### src/rtl/uart_pkg.sv
// Shared types, stop-bit encodings and the parity helper for the buffered UART transmitter.
package uart_pkg;

   typedef enum logic [2:0] {
      ST_IDLE,
      ST_START,
      ST_DATA,
      ST_PARITY,
      ST_STOP,
      ST_BREAK
   } tx_state_e;

   localparam logic [1:0] STOP_1   = 2'd0;
   localparam logic [1:0] STOP_1P5 = 2'd1;
   localparam logic [1:0] STOP_2   = 2'd2;

   localparam int PARITY_MAX_BITS = 16;

   // Only the low `length` bits take part; stick mode ignores the data entirely.
   function automatic logic parity_calc(input logic [PARITY_MAX_BITS-1:0] data,
                                        input logic [3:0]                 length,
                                        input logic                       even,
                                        input logic                       stick);
      logic ones;
      ones = 1'b0;
      for (int i = 0; i < PARITY_MAX_BITS; i++) begin
         if (i < int'(length)) ones ^= data[i];
      end
      if (stick) return ~even;
      return even ? ones : ~ones;
   endfunction

endpackage

### src/rtl/uart_sync_fifo.sv
// Single-clock FIFO with registered full/empty/level and extra-MSB pointer wrap.
module uart_sync_fifo #(
   parameter int DATA_WIDTH = 9,
   parameter int DEPTH      = 16,
   localparam int AW        = $clog2(DEPTH),
   localparam int LW        = AW + 1
) (
   input  logic                  clock_i,
   input  logic                  reset_i,
   input  logic                  write_i,
   input  logic [DATA_WIDTH-1:0] data_i,
   input  logic                  read_i,
   output logic [DATA_WIDTH-1:0] data_o,
   output logic                  full_o,
   output logic                  empty_o,
   output logic [LW-1:0]         level_o,
   output logic                  overflow_o
);

   localparam logic [AW:0] PTR_ONE   = (AW + 1)'(1);
   localparam logic [AW:0] LEVEL_MAX = (AW + 1)'(DEPTH);

   logic [DATA_WIDTH-1:0] mem [DEPTH];
   logic [AW:0]           wr_ptr_q, rd_ptr_q, wr_ptr_d, rd_ptr_d, level_d;
   logic                  push, pop;

   assign push = write_i & ~full_o;
   assign pop  = read_i & ~empty_o;

   // NOTE: every variable written in always_comb gets a default first, so no path can infer a latch.
   always_comb begin
      wr_ptr_d = wr_ptr_q;
      rd_ptr_d = rd_ptr_q;
      if (push) wr_ptr_d = wr_ptr_q + PTR_ONE;
      if (pop)  rd_ptr_d = rd_ptr_q + PTR_ONE;
      level_d = wr_ptr_d - rd_ptr_d;
   end

   // NOTE: sequential state uses non-blocking assignments so every register samples pre-edge values.
   always_ff @(posedge clock_i) begin
      if (reset_i) begin
         wr_ptr_q   <= '0;
         rd_ptr_q   <= '0;
         level_o    <= '0;
         full_o     <= 1'b0;
         empty_o    <= 1'b1;
         overflow_o <= 1'b0;
      end else begin
         wr_ptr_q   <= wr_ptr_d;
         rd_ptr_q   <= rd_ptr_d;
         level_o    <= level_d;
         full_o     <= (level_d == LEVEL_MAX);
         empty_o    <= (level_d == '0);
         overflow_o <= write_i & full_o;
      end
   end

   // NOTE: the storage array has no reset; the pointers alone define which entries are valid.
   always_ff @(posedge clock_i) begin
      if (push) mem[wr_ptr_q[AW-1:0]] <= data_i;
   end

   assign data_o = mem[rd_ptr_q[AW-1:0]];

endmodule

### src/rtl/uart_tx_buffered.sv
// Buffered UART transmitter: FIFO front end, per-frame latched configuration, break generation.
module uart_tx_buffered
   import uart_pkg::*;
#(
   parameter int DATA_WIDTH    = 9,
   parameter int FIFO_DEPTH    = 16,
   parameter int DIVIDER_WIDTH = 16,
   parameter int LEVEL_WIDTH   = $clog2(FIFO_DEPTH) + 1
) (
   input  logic                     clock_i,
   input  logic                     reset_i,
   input  logic                     write_i,
   input  logic [DATA_WIDTH-1:0]    data_i,
   input  logic [3:0]               data_bits_i,
   input  logic                     parity_bit_i,
   input  logic                     parity_even_i,
   input  logic                     parity_stick_i,
   input  logic [1:0]               stop_bits_i,
   input  logic [DIVIDER_WIDTH-1:0] clock_divider_i,
   input  logic                     break_i,
   output logic                     serial_o,
   output logic                     busy_o,
   output logic                     full_o,
   output logic                     empty_o,
   output logic [LEVEL_WIDTH-1:0]   level_o,
   output logic                     overflow_o
);

   localparam int CW = DIVIDER_WIDTH + 1;
   localparam logic [3:0]    MIN_BITS = 4'd5;
   localparam logic [3:0]    MAX_BITS = 4'(DATA_WIDTH);
   localparam logic [3:0]    BIT_ONE  = 4'd1;
   localparam logic [CW-1:0] CNT_ONE  = CW'(1);

   tx_state_e               state_q, state_d;
   logic [CW-1:0]           div_cnt_q, div_cnt_d;
   logic [3:0]              bit_cnt_q, bit_cnt_d;
   logic [DATA_WIDTH-1:0]   shift_q, shift_d;
   logic [3:0]              len_q, len_d, len_new;
   logic                    par_en_q, par_en_d;
   logic                    par_val_q, par_val_d, par_val_new;
   logic [DIVIDER_WIDTH-1:0] div_q, div_d;
   logic [CW-1:0]           stop_last_q, stop_last_d, stop_last_new;
   logic [CW-1:0]           div_ext, half_bit;
   logic                    line_q, line_d;
   logic                    pop, idle_decide, bit_done;
   logic [DATA_WIDTH-1:0]   fifo_data;
   logic                    fifo_empty;

   uart_sync_fifo #(
      .DATA_WIDTH(DATA_WIDTH),
      .DEPTH     (FIFO_DEPTH)
   ) u_fifo (
      .clock_i   (clock_i),
      .reset_i   (reset_i),
      .write_i   (write_i),
      .data_i    (data_i),
      .read_i    (pop),
      .data_o    (fifo_data),
      .full_o    (full_o),
      .empty_o   (fifo_empty),
      .level_o   (level_o),
      .overflow_o(overflow_o)
   );

   // Frame parameters as they would be captured if a pop happened this cycle.
   always_comb begin
      len_new = data_bits_i;
      if (data_bits_i < MIN_BITS) len_new = MIN_BITS;
      else if (data_bits_i > MAX_BITS) len_new = MAX_BITS;

      par_val_new = parity_calc(16'(fifo_data), len_new, parity_even_i, parity_stick_i);

      div_ext  = {1'b0, clock_divider_i};
      half_bit = (div_ext + CNT_ONE) >> 1;
      if (half_bit == '0) half_bit = CNT_ONE;

      case (stop_bits_i)
         STOP_1:   stop_last_new = div_ext;
         STOP_1P5: stop_last_new = div_ext + half_bit;
         default:  stop_last_new = (div_ext << 1) + CNT_ONE;
      endcase
   end

   always_comb begin
      state_d     = state_q;
      div_cnt_d   = div_cnt_q;
      bit_cnt_d   = bit_cnt_q;
      shift_d     = shift_q;
      len_d       = len_q;
      par_en_d    = par_en_q;
      par_val_d   = par_val_q;
      div_d       = div_q;
      stop_last_d = stop_last_q;
      pop         = 1'b0;
      idle_decide = 1'b0;
      line_d      = 1'b1;

      // The whole stop interval is timed by one counter run, so 1.5 bits needs no special state.
      bit_done = (div_cnt_q == ((state_q == ST_STOP) ? stop_last_q : {1'b0, div_q}));

      case (state_q)
         ST_IDLE: idle_decide = 1'b1;
         ST_START: begin
            if (bit_done) begin
               div_cnt_d = '0;
               bit_cnt_d = '0;
               state_d   = ST_DATA;
            end else begin
               div_cnt_d = div_cnt_q + CNT_ONE;
            end
         end
         ST_DATA: begin
            if (bit_done) begin
               div_cnt_d = '0;
               shift_d   = shift_q >> 1;
               if (bit_cnt_q == len_q - BIT_ONE) state_d = par_en_q ? ST_PARITY : ST_STOP;
               else bit_cnt_d = bit_cnt_q + BIT_ONE;
            end else begin
               div_cnt_d = div_cnt_q + CNT_ONE;
            end
         end
         ST_PARITY: begin
            if (bit_done) begin
               div_cnt_d = '0;
               state_d   = ST_STOP;
            end else begin
               div_cnt_d = div_cnt_q + CNT_ONE;
            end
         end
         ST_STOP: begin
            if (bit_done) idle_decide = 1'b1;
            else div_cnt_d = div_cnt_q + CNT_ONE;
         end
         ST_BREAK: if (!break_i) state_d = ST_IDLE;
         default:  state_d = ST_IDLE;
      endcase

      // Taken on the edge that ends a stop bit as well, so queued frames go out back to back.
      if (idle_decide) begin
         if (break_i) begin
            state_d = ST_BREAK;
         end else if (!fifo_empty) begin
            pop         = 1'b1;
            state_d     = ST_START;
            div_cnt_d   = '0;
            shift_d     = fifo_data;
            len_d       = len_new;
            par_en_d    = parity_bit_i;
            par_val_d   = par_val_new;
            div_d       = clock_divider_i;
            stop_last_d = stop_last_new;
         end else begin
            state_d = ST_IDLE;
         end
      end

      case (state_d)
         ST_START:  line_d = 1'b0;
         ST_DATA:   line_d = shift_d[0];
         ST_PARITY: line_d = par_val_q;
         ST_BREAK:  line_d = 1'b0;
         default:   line_d = 1'b1;
      endcase
   end

   always_ff @(posedge clock_i) begin
      if (reset_i) begin
         state_q     <= ST_IDLE;
         div_cnt_q   <= '0;
         bit_cnt_q   <= '0;
         shift_q     <= '0;
         len_q       <= MIN_BITS;
         par_en_q    <= 1'b0;
         par_val_q   <= 1'b0;
         div_q       <= '0;
         stop_last_q <= '0;
         line_q      <= 1'b1;
      end else begin
         state_q     <= state_d;
         div_cnt_q   <= div_cnt_d;
         bit_cnt_q   <= bit_cnt_d;
         shift_q     <= shift_d;
         len_q       <= len_d;
         par_en_q    <= par_en_d;
         par_val_q   <= par_val_d;
         div_q       <= div_d;
         stop_last_q <= stop_last_d;
         line_q      <= line_d;
      end
   end

   assign serial_o = line_q;
   assign busy_o   = (state_q != ST_IDLE);
   assign empty_o  = fifo_empty;

endmodule
### config.mk
export PLATFORM = ihp-sg13g2
export DESIGN_NAME = uart_tx_buffered
export DESIGN_NICKNAME = d
export VERILOG_FILES = /design/src/rtl/uart_pkg.sv /design/src/rtl/uart_sync_fifo.sv /design/src/rtl/uart_tx_buffered.sv
export SDC_FILE = /design/constraint.sdc
export NUM_CORES = 1
export LEC_CHECK = 0
export BUFFER_PORTS_ARGS = -buffer_cell sg13g2_buf_2
export CORE_ASPECT_RATIO = 0.6
export CORE_MARGIN = 20
export CORE_UTILIZATION = 35
export CTS_CLUSTER_SIZE = 4
export DETAILED_ROUTE_END_ITERATION = 16
export PLACE_DENSITY = 0.62
export SLEW_MARGIN = 20
export SYNTH_ARGS = -nofsm -noshare
export SYNTH_HDL_FRONTEND = slang
export SYNTH_SLANG_ARGS = --single-unit
### constraint.sdc
create_clock -name clock_i -period 4.2 [get_ports clock_i]
set_input_delay 0.63 -clock clock_i [delete_from_list [all_inputs] [get_ports clock_i]]
set_output_delay 0.63 -clock clock_i [all_outputs]
set_load 0.01 [all_outputs]
[Word level (Yosys, flattened, before mapping)]
Memories as Yosys holds them, arrays and structs flattened. A register that Yosys moved wholly into a read port is not among the register bits.
Cells that the tools add are included.
Cells by class
  add/subtract/negate cells: 9
  equal/unequal tests: 16
  muxes and demuxes: 54
  bitwise operators: 16
  order comparisons: 11
  reductions and logical operators: 11
Operators by type and width (number)
  two-way mux 17 bit: 6
  one-hot mux 17 bit (2 select lines): 2
  two-way mux 9 bit: 5
  adder 17 x 1 -> 17 bit, second input constant: 2
  two-way mux 3 bit: 8
  two-way mux 4 bit: 6
  two-way mux 1 bit: 20
  adder 16 x 1 -> 17 bit, second input constant: 1
  adder 16 x 17 -> 17 bit: 1
  equality test 17 bit: 1
  zero test 17 bit: 1
  less-than comparator 3 x 4 -> 1 bit, first input constant: 4
  two-way mux 16 bit: 1
  one-hot mux 3 bit (5 select lines): 1
  equality test 3 x 2 -> 1 bit, second input constant: 4
  adder 5 x 1 -> 5 bit, second input constant: 2
  two-way mux 5 bit: 2
  equality test 3 bit, second input constant: 3
  less-than comparator 1 x 4 -> 1 bit, first input constant: 2
  less-than comparator 2 x 4 -> 1 bit, first input constant: 2
  one-hot mux 4 bit (2 select lines): 1
  bitwise XOR 1 bit: 8
  equality test 3 x 1 -> 1 bit, second input constant: 2
  inequality test 2 bit, second input constant: 3
  22 further kinds: 29
Storage, ports and cells
  RAM bits: 144
  input bits: 38
  register bits after elaboration: 91
  memories kept: 1
Memory list
  u_fifo.mem: words 16, bits a word 9, read ports 1, clocked after Yosys merged registers in 1, wr ports 1, line uart_sync_fifo.sv:23  | logic [DATA_WIDTH-1:0] mem [DEPTH];

[Longest topological paths before layout]
Gate-level depths: netlist of the first run.
  depth in word-level cells: 24
  gate-level depth with buffers: 16

[Cells and area by module]
A second synthesis of the first run with hierarchy kept.
Unflattened totals
  cells, all modules: 1306
  area total of the unflattened synthesis: 24363.2 um^2
Modules (own cells, without submodules)
  uart_sync_fifo: sequential area each 7936.2 um^2, instances 1, cells an instance 499, area an instance 13660.6 um^2
  uart_tx_buffered: sequential area each 3576.2 um^2, instances 1, cells an instance 807, area an instance 10702.6 um^2

[Worst setup path after synthesis of the first run]
OpenSTA, ideal clock, no wires.
  kind: input port to flip-flop
  from: input clock_divider_i[3]
  to: register stop_last_q[11]
  arrival: 2157 ps
  setup slack: 1905 ps
  buffers on the path: 1
  data required time: 4062 ps
  library setup time: 138 ps
  stages on the path: 12
  cells stage by stage: buf_1 > and3_1 > o21ai_1 > nand2_1 > a21oi_1 > o21ai_1 > nand2_1 > a221oi_1 > xnor2_1 > xnor2_1 > a21oi_1 > a221oi_1
On the way
  longest elaborated chain between the ends: 5
  elaborated cells on any way between the ends: 6
  classes of those cells: add/sub (3); mux (2); reduce/logical (1)
Ends and longest elaborated chain
  from (decl): line uart_tx_buffered.sv:19  | input logic [DIVIDER_WIDTH-1:0] clock_divider_i,
  adder 16 x 1 -> 17 bit: line uart_tx_buffered.sv:75  | half_bit = (div_ext + CNT_ONE) >> 1;
  zero test 17 bit: line uart_tx_buffered.sv:76  | if (half_bit == '0) half_bit = CNT_ONE;
  two-way mux 16 bit: line uart_tx_buffered.sv:76
  adder 16 x 17 -> 17 bit: line uart_tx_buffered.sv:80  | STOP_1P5: stop_last_new = div_ext + half_bit;
  one-hot mux 17 bit (2 select lines) (*): line uart_tx_buffered.sv:78  | case (stop_bits_i)
  to (signal assigned): line uart_tx_buffered.sv:188  | stop_last_q <= stop_last_d;
  to (decl): line uart_tx_buffered.sv:43  | logic [CW-1:0] stop_last_q, stop_last_d, stop_last_new;
Every way passes the cells marked *; elsewhere a longest branch is shown, timed or not.
A chain may end at the register's enable or synchronous reset.

[Worst setup path in the final report of the first run]
  from: register state_q[0]
  to: register u_fifo.empty_o
On the way
  longest elaborated chain between the ends: 10
  elaborated cells on any way between the ends: 11
  classes of those cells: add/sub (1); eq/ne (2); mux (5); bitwise (1); reduce/logical (2)
Ends and longest elaborated chain
  from (decl): line uart_tx_buffered.sv:35  | tx_state_e state_q, state_d;
  from (signal assigned): line uart_tx_buffered.sv:180  | state_q <= state_d;
  equality test 3 bit: line uart_tx_buffered.sv:100, uart_tx_buffered.sv:102
  two-way mux 17 bit: line uart_tx_buffered.sv:100  | bit_done = (div_cnt_q == ((state_q == ST_STOP) ? stop_last_q : {1'b0, div_q}));
  equality test 17 bit: line uart_tx_buffered.sv:100
  two-way mux 1 bit: line uart_tx_buffered.sv:132  | if (bit_done) idle_decide = 1'b1;
  one-hot mux 1 bit (2 select lines) (*): line uart_tx_buffered.sv:102  | case (state_q)
  two-way mux 1 bit (*): line uart_tx_buffered.sv:140  | if (idle_decide) begin
  bitwise AND 1 bit (*): line uart_sync_fifo.sv:28  | assign pop = read_i & ~empty_o;
  two-way mux 5 bit (*): line uart_sync_fifo.sv:35  | if (pop) rd_ptr_d = rd_ptr_q + PTR_ONE;
  subtractor 5 bit (*): line uart_sync_fifo.sv:36  | level_d = wr_ptr_d - rd_ptr_d;
  zero test 5 bit (*): line uart_sync_fifo.sv:53  | empty_o <= (level_d == '0);
  to (signal assigned): line uart_sync_fifo.sv:53
  to (decl): line uart_sync_fifo.sv:15  | output logic empty_o,
Marks and branches as above.

==> flow_summary.ini, run 1 <==
[worst_setup_path]
cp_max_fo = 8
start_kind = flip-flop
required_ns = 4.39
cp-end-kind = flip-flop
crit_arrival_ns = 2.97
worst-setup-path-type = reg -> reg

[final_layout]
final_cell_mix = 235 x dfrbpq_1, 235 x tiehi, 161 x mux2_1
n_antenna_cell = 0
fin_nets = 1770
final_area_um2 = 30390
syn_to_final_growth_pct = 22.74
multi_input_area_um2 = 11890
fillCellCount = 3968
drive_above_1_share_pct = 7.776
regArea_um2 = 11510

[global_route]
antenna_found_initial = 0
gr-usage-all-layers_pct = 7.335
grt_pass1_wl_mm = 81.61
overflow = 0
grt_max_degree = 17
grt_pass1_vias = 11570

[outcome]
failed_checks = max-fanout violations
outcome = finished with violations

[sta]
finalSetupTns_ns = 0
fin_crit_ns = 2.775
tightest_slew_ns = 0.8899
timing.final.setup_violations = 0
drv_fanout = 1
finalCritPeriodShare_pct = 66.07
slew_headroom_pct = 64.51
hold_viol_final = 0
slew_violations = 0
clock.fmax_ghz = 0.3604
skew_ns = 0.01007
rsz0062_at_grt = false

[power]
combPwrFrac_pct = 19.0
p_per_area_nw_per_um2 = 302.9
sw_frac_of_total_pct = 23.59
p_switching_mw = 2.171
seqPwrFrac_pct = 40.0
ir_worst_vdd_mv = 13.02
power.internal_mw = 7.030
p_clk_share_pct = 41.0
p_leak_nw = 2595

[floorplan]
initial_core_util_pct = 36.06
fp.dieW_um = 383.4
core_area_um2 = 68660
taps = 0
rows = 53
ios = 48
die_h_um = 246.0
die_area_um2 = 94310

[logic_synthesis]
syn_avg_cell_area_um2 = 17.88
syn_area_um2 = 24760
synthCells = 1385
ys_seq_elements = 235
synth_cell_types = 35
yosys_warnings = 1
yosysSeqAreaShare_pct = 46.50

[cts]
cts-resized-gates = 0
path_clk_slew_ns = 0.02
cts_buffers = 76
cts_hold_buffers = 0
cts_root_buffer = buf_16
cts_setup_buffers = 0
cts.htree.levels = 4
clockBufferDepth = 3
clock_latency_ns = 0.31
clkSinkCount = 235
cts_tree = built

[route]
vias = 10880
first_pass_iters = 5
drc = 0
drtAntennaViolNets = 0
wl_mm = 53.18
drt_iter0_drc = 494
vias_per_cell = 6.266
avgRoutedWirePerCell_um = 30.64

[placement]
place_area_um2 = 26710
dpl.hpwl_mm = 40.74
numPortBuffers = 47
gp_congestion = 0.4714

[run]
max_cap_viol_count = 0

[min_path]
hp-class = reg -> reg
[power by group through the flow]
stage / Clock, mW / Sequential [mW] / Combinational [mW]
3_5_place_dp: 0 / 3.70 / 1.71
2_1_floorplan: 0 / 3.62 / 1.32
3_3_place_gp: 0 / 3.69 / 1.68
5_1_grt: 3.90 / 3.71 / 1.92
6_report: 3.77 / 3.68 / 1.75
4_1_cts: 3.79 / 3.68 / 1.73
[final timing paths]
path	slack, ns	startpoint	end	depth (start not counted)
setup / recovery	1.42	state_q[0]$_SDFF_PP0_	u_fifo.empty_o$_SDFF_PP1_	12
hold / removal	0.30	shift_q[3]$_SDFF_PP0_	shift_q[3]$_SDFF_PP0_	2
setup reg to reg	1.42	state_q[0]$_SDFF_PP0_	u_fifo.empty_o$_SDFF_PP1_	12
hold reg to reg	0.30	shift_q[3]$_SDFF_PP0_	shift_q[3]$_SDFF_PP0_	2
[registers in the layout, summed over array words and instances (netlist names)]
register / cells
par_val_q: 1
u_fifo.empty_o: 1
u_fifo.level_o: 5
u_fifo.rd_ptr_q: 5
div_cnt_q: 17
bit_cnt_q: 4
len_q: 4
u_fifo.overflow_o: 1
par_en_q: 1
shift_q: 9
u_fifo.wr_ptr_q: 5
state_q: 3
serial_o: 1
div_q: 16
stop_last_q: 17
u_fifo.full_o: 1
u_fifo.mem: 144
[cells in the mapped netlist, drive strengths merged]
cell type | n | area (um2)
a21o | 21 | 266.7
a21oi | 96 | 876.4
a221oi | 24 | 348.4
a22oi | 35 | 379.7
and2 | 21 | 190.5
and3 | 9 | 114.3
and4 | 6 | 87.09
buf | 146 | 1149
dfrbpq | 235 | 11510
inv | 37 | 201.4
mux2 | 161 | 2921
mux4 | 45 | 1715
nand2 | 112 | 816.5
nand2b | 18 | 163.3
nand3 | 44 | 399.2
nand3b | 5 | 63.50
nand4 | 12 | 130.6
nor2 | 121 | 885.4
nor2b | 25 | 226.8
nor3 | 47 | 426.4
nor4 | 16 | 196.0
o21ai | 76 | 689.5
or2 | 9 | 81.65
or3 | 3 | 38.10
or4 | 6 | 87.09
tiehi | 1 | 7.258
xnor2 | 39 | 566.1
xor2 | 15 | 217.7
[cell families (layout without fill, tap and decap cells)]
logic type / after synthesis / in the layout / share of synthesized area, %
multiplexers: 206 / 206 / 18.73
AO/OA/AOI/OAI: 252 / 252 / 10.34
flip-flops: 235 / 235 / 46.50
XOR/XNOR: 54 / 54 / 3.166
AND/OR/NAND/NOR: 454 / 454 / 15.78
buffers and inverters: 183 / 300 / 5.453
other: 1 / 235 / 0.02932
[per-layer routing]
| layer | wire length [um] | vias up | global-route usage (%) |
|---|---|---|---|
| Metal2 | 23680 | 5059 | 14.84 |
| Metal4 | 871 | 6 | 0 |
| Metal3 | 28600 | 224 | 14.45 |
| Metal5 | 29 | - | 0 |
| Metal1 | - | 5588 | - |
[stage by stage]
step | setup WS (ns) | instances | hold WS, ns | power, mW | util (%)
after floorplan | 1.905 | 1619 | 0.2733 | 4.933 | -
after global placement | 1.586 | 1654 | 0.2897 | 5.377 | 38.90
after detailed placement | 1.520 | 1654 | 0.2979 | 5.408 | 38.90
after CTS | 1.481 | 1736 | 0.3036 | 9.203 | 44.26
after global routing | 1.188 | 1736 | 0.3188 | 9.529 | 44.26
final | 1.425 | 1736 | 0.2989 | 9.204 | 44.26
[critical path, cell delays in order (launching register included)]
cell	delay, ns
dfrbpq_1	0.18
or2_1	0.20
buf_1	0.15
o21ai_1	0.11
a21o_1	0.13
nand4_1	0.26
nor4_2	0.37
a21oi_1	0.14
a221oi_1	0.48
a221oi_1	0.21
nor4_1	0.23
o21ai_1	0.11
and3_1	0.10
[layout make-up]
| class | instances | share of cell area (%) |
|---|---|---|
| multi-input combinational | 966 | 39.12 |
| clock buffer | 81 | 12.09 |
| timing repair buffer | 181 | 4.610 |
| clock inverter | 1 | 0.01791 |
| tie | 235 | 5.613 |
| inverter | 37 | 0.6628 |
| sequential | 235 | 37.89 |
(Power assumes the default switching activity.)
==> inputs of run 2 (changes only) <==
==> constraint.sdc (replaced) <==
create_clock -name clock_i -period 2.72 [get_ports clock_i]
set_input_delay 0.408 -clock clock_i [delete_from_list [all_inputs] [get_ports clock_i]]
set_output_delay 0.408 -clock clock_i [all_outputs]
set_load 0.01 [all_outputs]
==> flow_summary.ini, run 2 (synthesis gave the netlist of run 1 again) <==
[outcome]
outcome = finished with violations
failed_checks = max-fanout violations

[worst_setup_path]
start_kind = flip-flop
max_stage_delay_ns = 0.24
cp_max_fo = 7
slowest_stage = nor2_1
worst-setup-path-type = reg -> reg
path_delay_family = simple AND/OR/NAND/NOR gates
r2r_slack_ns = 0.20
r2r_end = u_fifo.empty_o$_SDFF_PP1_
r2r-start = state_q[0]$_SDFF_PP0_
reg2reg_depth = 14
crit_cells = 14
crit_buf_inv = 3
cp-end-kind = flip-flop
required_ns = 2.91
cp_cell_sequence = nor2_1 > buf_1 > nand3_1 > nand3_1 > nand4_1 > buf_4 > or4_1 > buf_1 > a21o_1 > mux2_1 > and4_1 > nor4_1 > o21ai_1 > and3_1
crit_arrival_ns = 2.71

[min_path]
min-delay-start = write_i
hold_path_depth = 2
holdPathEnd = u_fifo.overflow_o$_SDFF_PP0_
hp-class = in -> reg

[placement]
gp_congestion = 0.4809
dpl.hpwl_mm = 40.24
numPortBuffers = 47

[sta]
hold_viol_final = 0
tightest_slew_ns = 0.4770
fin_crit_ns = 2.517
finalSetupTns_ns = 0
timing.final.setup_violations = 0
hold_slack_ns = 0.2911
skew_ns = 0.008585
drv_fanout = 1
finalCritPeriodShare_pct = 92.54
slew_violations = 0
slew_headroom_pct = 80.98
clock.fmax_ghz = 0.3973
rsz0062_at_grt = false

[power]
p_clk_share_pct = 40.8
power.internal_mw = 10.91
seqPwrFrac_pct = 39.7
p_leak_nw = 2586
sw_frac_of_total_pct = 23.69
p_per_area_nw_per_um2 = 467.9
p_switching_mw = 3.390
combPwrFrac_pct = 19.4
ir_worst_vdd_mv = 14.59

[route]
vias = 10810
wl_mm = 53.48
drtAntennaViolNets = 0
avgRoutedWirePerCell_um = 30.46
first_pass_iters = 4
drt_iter0_drc = 446
drc = 0
vias_per_cell = 6.153

[cts]
cts_buffers = 76
cts-resized-gates = 0
path_clk_slew_ns = 0.02
clkSinkCount = 235
cts.htree.levels = 4
clock_latency_ns = 0.31
clockBufferDepth = 3
cts_root_buffer = buf_16
cts_tree = built

[global_route]
antenna_found_initial = 0
gr-usage-all-layers_pct = 7.342
overflow = 0
grt_pass1_vias = 11510
grt_pass1_wl_mm = 81.32
grt_max_degree = 17

[run]
max_cap_viol_count = 0

[final_layout]
final_cell_mix = 235 x dfrbpq_1, 235 x tiehi, 161 x mux2_1
largest_reg_flops = 144
final_util_pct = 44.53
syn_to_final_growth_pct = 23.50
fin_nets = 1790
drive_above_1_share_pct = 8.371
n_antenna_cell = 0

[floorplan]
fp.dieW_um = 383.4
rows = 53
die_h_um = 246.0
die_area_um2 = 94310
initial_core_util_pct = 36.06
taps = 0
ios = 48
core_area_um2 = 68660
run 2: changes by cell type in the layout (fill, tap and decap cells not counted):
cell,change
buf_1,+8
buf_2,+8
buf_4,+4
run 2: worst max-delay path by stage:
| stage | from | endpoint | slack, ns |
|---|---|---|---|
| after floorplan | state_q[0]$_SDFF_PP0_ | u_fifo.empty_o$_SDFF_PP1_ | 0.59 |
| after global placement | state_q[0]$_SDFF_PP0_ | u_fifo.empty_o$_SDFF_PP1_ | 0.25 |
| after detailed placement | state_q[0]$_SDFF_PP0_ | u_fifo.empty_o$_SDFF_PP1_ | 0.21 |
| after CTS | state_q[0]$_SDFF_PP0_ | u_fifo.empty_o$_SDFF_PP1_ | 0.18 |
| after global routing | state_q[0]$_SDFF_PP0_ | u_fifo.empty_o$_SDFF_PP1_ | 0.04 |
| final | state_q[0]$_SDFF_PP0_ | u_fifo.empty_o$_SDFF_PP1_ | 0.20 |
run 2: final cells by class:
type	instances	area (um2)
clock buffer	81	3674
clock inverter	1	5.443
fill	3979	38080
inverter	37	201.4
multi-input combinational	966	11890
sequential	235	11510
tie	235	1706
timing repair buffer	201	1589
run 2: metal layers:
metal / vias up / global-route usage (%) / routed length (um)
Metal5: - / 0.05358 / 154
Metal4: 9 / 0.1290 / 966
Metal3: 214 / 14.50 / 28920
Metal2: 4964 / 14.61 / 23440
Metal1: 5618 / - / -
run 2: stage by stage:
stage | instance area (um2) | total power [mW] | setup WS, ns | cells
2_1_floorplan | 26460 | 7.616 | 0.5854 | 1619
3_3_place_gp | 26860 | 8.365 | 0.2471 | 1671
3_5_place_dp | 26860 | 8.401 | 0.2124 | 1671
4_1_cts | 30540 | 14.27 | 0.1773 | 1753
5_1_grt | 30580 | 14.80 | 0.03847 | 1756
6_report | 30580 | 14.31 | 0.2030 | 1756
run 2: repair_timing:
item                                    4_1_cts  5_1_grt
setup buffers                                 0        3
hold buffers                                  0        0
endpoints found under the setup margin        0        7
run 2: power by group through the flow:
stage               Sequential (mW)  Clock, mW  Combinational [mW]
global placement               5.70          0                2.66
CTS                            5.68       5.87                2.72
global route                   5.72       6.04                3.04
floorplan                      5.58          0                2.03
finish                         5.68       5.84                2.78
detailed placement             5.71          0                2.69
==> inputs of run 3 (changes only) <==
==> constraint.sdc (replaced) <==
create_clock -name clock_i -period 2.4 [get_ports clock_i]
set_input_delay 0.36 -clock clock_i [delete_from_list [all_inputs] [get_ports clock_i]]
set_output_delay 0.36 -clock clock_i [all_outputs]
set_load 0.01 [all_outputs]
==> flow_summary.ini, run 3 (synthesis gave the netlist of run 1 again) <==
[outcome]
outcome = finished with violations
failed_checks = max-fanout violations

[cts]
clockBufferDepth = 3
path_clk_slew_ns = 0.02
clock_latency_ns = 0.31
cts_root_buffer = buf_16
clkSinkCount = 235
cts_tree = built
cts_buffers = 76
cts.htree.levels = 4

[min_path]
hp-class = in -> reg

[global_route]
gr-usage-all-layers_pct = 7.537
grt_max_degree = 17
grt_pass1_wl_mm = 83.40
grt_pass1_vias = 11660
antenna_found_initial = 0
overflow = 0

[final_layout]
final_common_cell = tiehi
multi_input_area_um2 = 11920
n_antenna_cell = 0
fillCellCount = 3979
regArea_um2 = 11510
final_area_um2 = 30950
syn_to_final_growth_pct = 25.01
fin_nets = 1822
drive_above_1_share_pct = 9.396
final_util_pct = 45.07
instances_no_fill = 1788
largest_reg_flops = 144
final_cell_mix = 235 x tiehi, 234 x dfrbpq_1, 161 x mux2_1

[worst_setup_path]
required_ns = 2.59
startpoint = state_q[0]$_SDFF_PP0_
reg2reg_depth = 12
r2r-start = state_q[0]$_SDFF_PP0_
worst-setup-path-type = reg -> reg
cp_max_fo = 7
start_kind = flip-flop
crit_arrival_ns = 2.47
r2r_slack_ns = 0.11
cp-end-kind = flip-flop
r2r_end = u_fifo.empty_o$_SDFF_PP1_
cp-endpoint = u_fifo.empty_o$_SDFF_PP1_

[power]
p_per_area_nw_per_um2 = 527.9
p_leak_nw = 2564
ir_worst_vdd_mv = 25.51
p_total_mw = 16.34

[sta]
fin_crit_ns = 2.286
drv_fanout = 1
layout_setup_ws_ns = 0.1135
finalCritPeriodShare_pct = 95.27
clock.fmax_ghz = 0.4374
slew_violations = 0
slew_headroom_pct = 84.95
hold_viol_final = 0
timing.final.setup_violations = 0
skew_ns = 0.008644
tightest_slew_ns = 0.3775

[placement]
gp_congestion = 0.5050
dp_slack_ns = -0.04153
dpl.hpwl_mm = 42.28
place_area_um2 = 27120
numPortBuffers = 47
place_inst = 1694

[route]
drc = 0
vias_per_cell = 6.150
drt_iter0_drc = 526
first_pass_iters = 4
avgRoutedWirePerCell_um = 30.73
drtAntennaViolNets = 0
vias = 11000
wl_mm = 54.94

[floorplan]
fp.dieW_um = 383.4
die_h_um = 246.0
taps = 0
die_area_um2 = 94310
ios = 48
core_area_um2 = 68660
initial_core_util_pct = 36.06
rows = 53

[run]
max_cap_viol_count = 0
==> run 3: cell types whose count changed in the layout (fill, tap and decap cells not counted), sizes merged <==
cell and delta:
buf +32
==> run 3: worst min-delay path by stage <==
stage	start	to	depth (start not counted)
3_3_place_gp	shift_q[2]$_SDFF_PP0_	shift_q[2]$_SDFF_PP0_	2
4_1_cts	data_i[6]	u_fifo.mem[2][6]$_DFFE_PP_	2
5_1_grt	write_i	u_fifo.overflow_o$_SDFF_PP0_	2
6_report	write_i	u_fifo.overflow_o$_SDFF_PP0_	2
2_1_floorplan	shift_q[2]$_SDFF_PP0_	shift_q[2]$_SDFF_PP0_	2
3_5_place_dp	par_val_q$_SDFFE_PP0P_	par_val_q$_SDFFE_PP0P_	2
==> run 3: area by class of cell <==
class | instances | area share (%)
tie | 235 | 5.511
timing repair buffer | 233 | 6.232
sequential | 235 | 37.20
clock buffer | 81 | 11.87
multi-input combinational | 966 | 38.51
inverter | 37 | 0.6508
clock inverter | 1 | 0.01759
==> run 3: per-layer routing <==
metal	routed length (um)	global-route usage (%)	vias to the layer above
Metal1	-	-	5682
Metal2	23740	14.99	5021
Metal4	1229	0.04449	4
Metal5	35	0	-
Metal3	29940	15.02	290
==> run 3: where the power goes <==
group,switching (mW),internal [mW],total (mW)
clock network,1.74,4.88,6.62
registers,0.303,6.15,6.45
logic,1.87,1.40,3.27
total,3.91,12.4,16.3
==> run 3: what timing repair did <==
item,4_1_cts,5_1_grt
resized for setup,0,13
gates cloned,0,0
hold buffers,0,0
setup buffers,2,10
pin swaps,1,8
endpoints found under the setup margin,2,43
==> run 3: metrics by stage <==
step / setup TNS (ns) / hold WS (ns)
floorplan: 0 / 0.2733
global route: -0.007685 / 0.2029
finish: 0 / 0.2421
CTS: 0 / 0.2053
detailed placement: -0.06052 / 0.2976
global placement: 0 / 0.2848
==> run 3: critical path, stage by stage (launching register included) <==
cell and delay, ns:
dfrbpq_1 0.19, or2_1 0.20, nor4_1 0.19, a22oi_1 0.11, a21o_1 0.21, or4_1 0.29, a21oi_2 0.13, buf_2 0.13
xnor2_1 0.19, nand3_1 0.15, and3_1 0.11, a22oi_1 0.12, and3_1 0.14
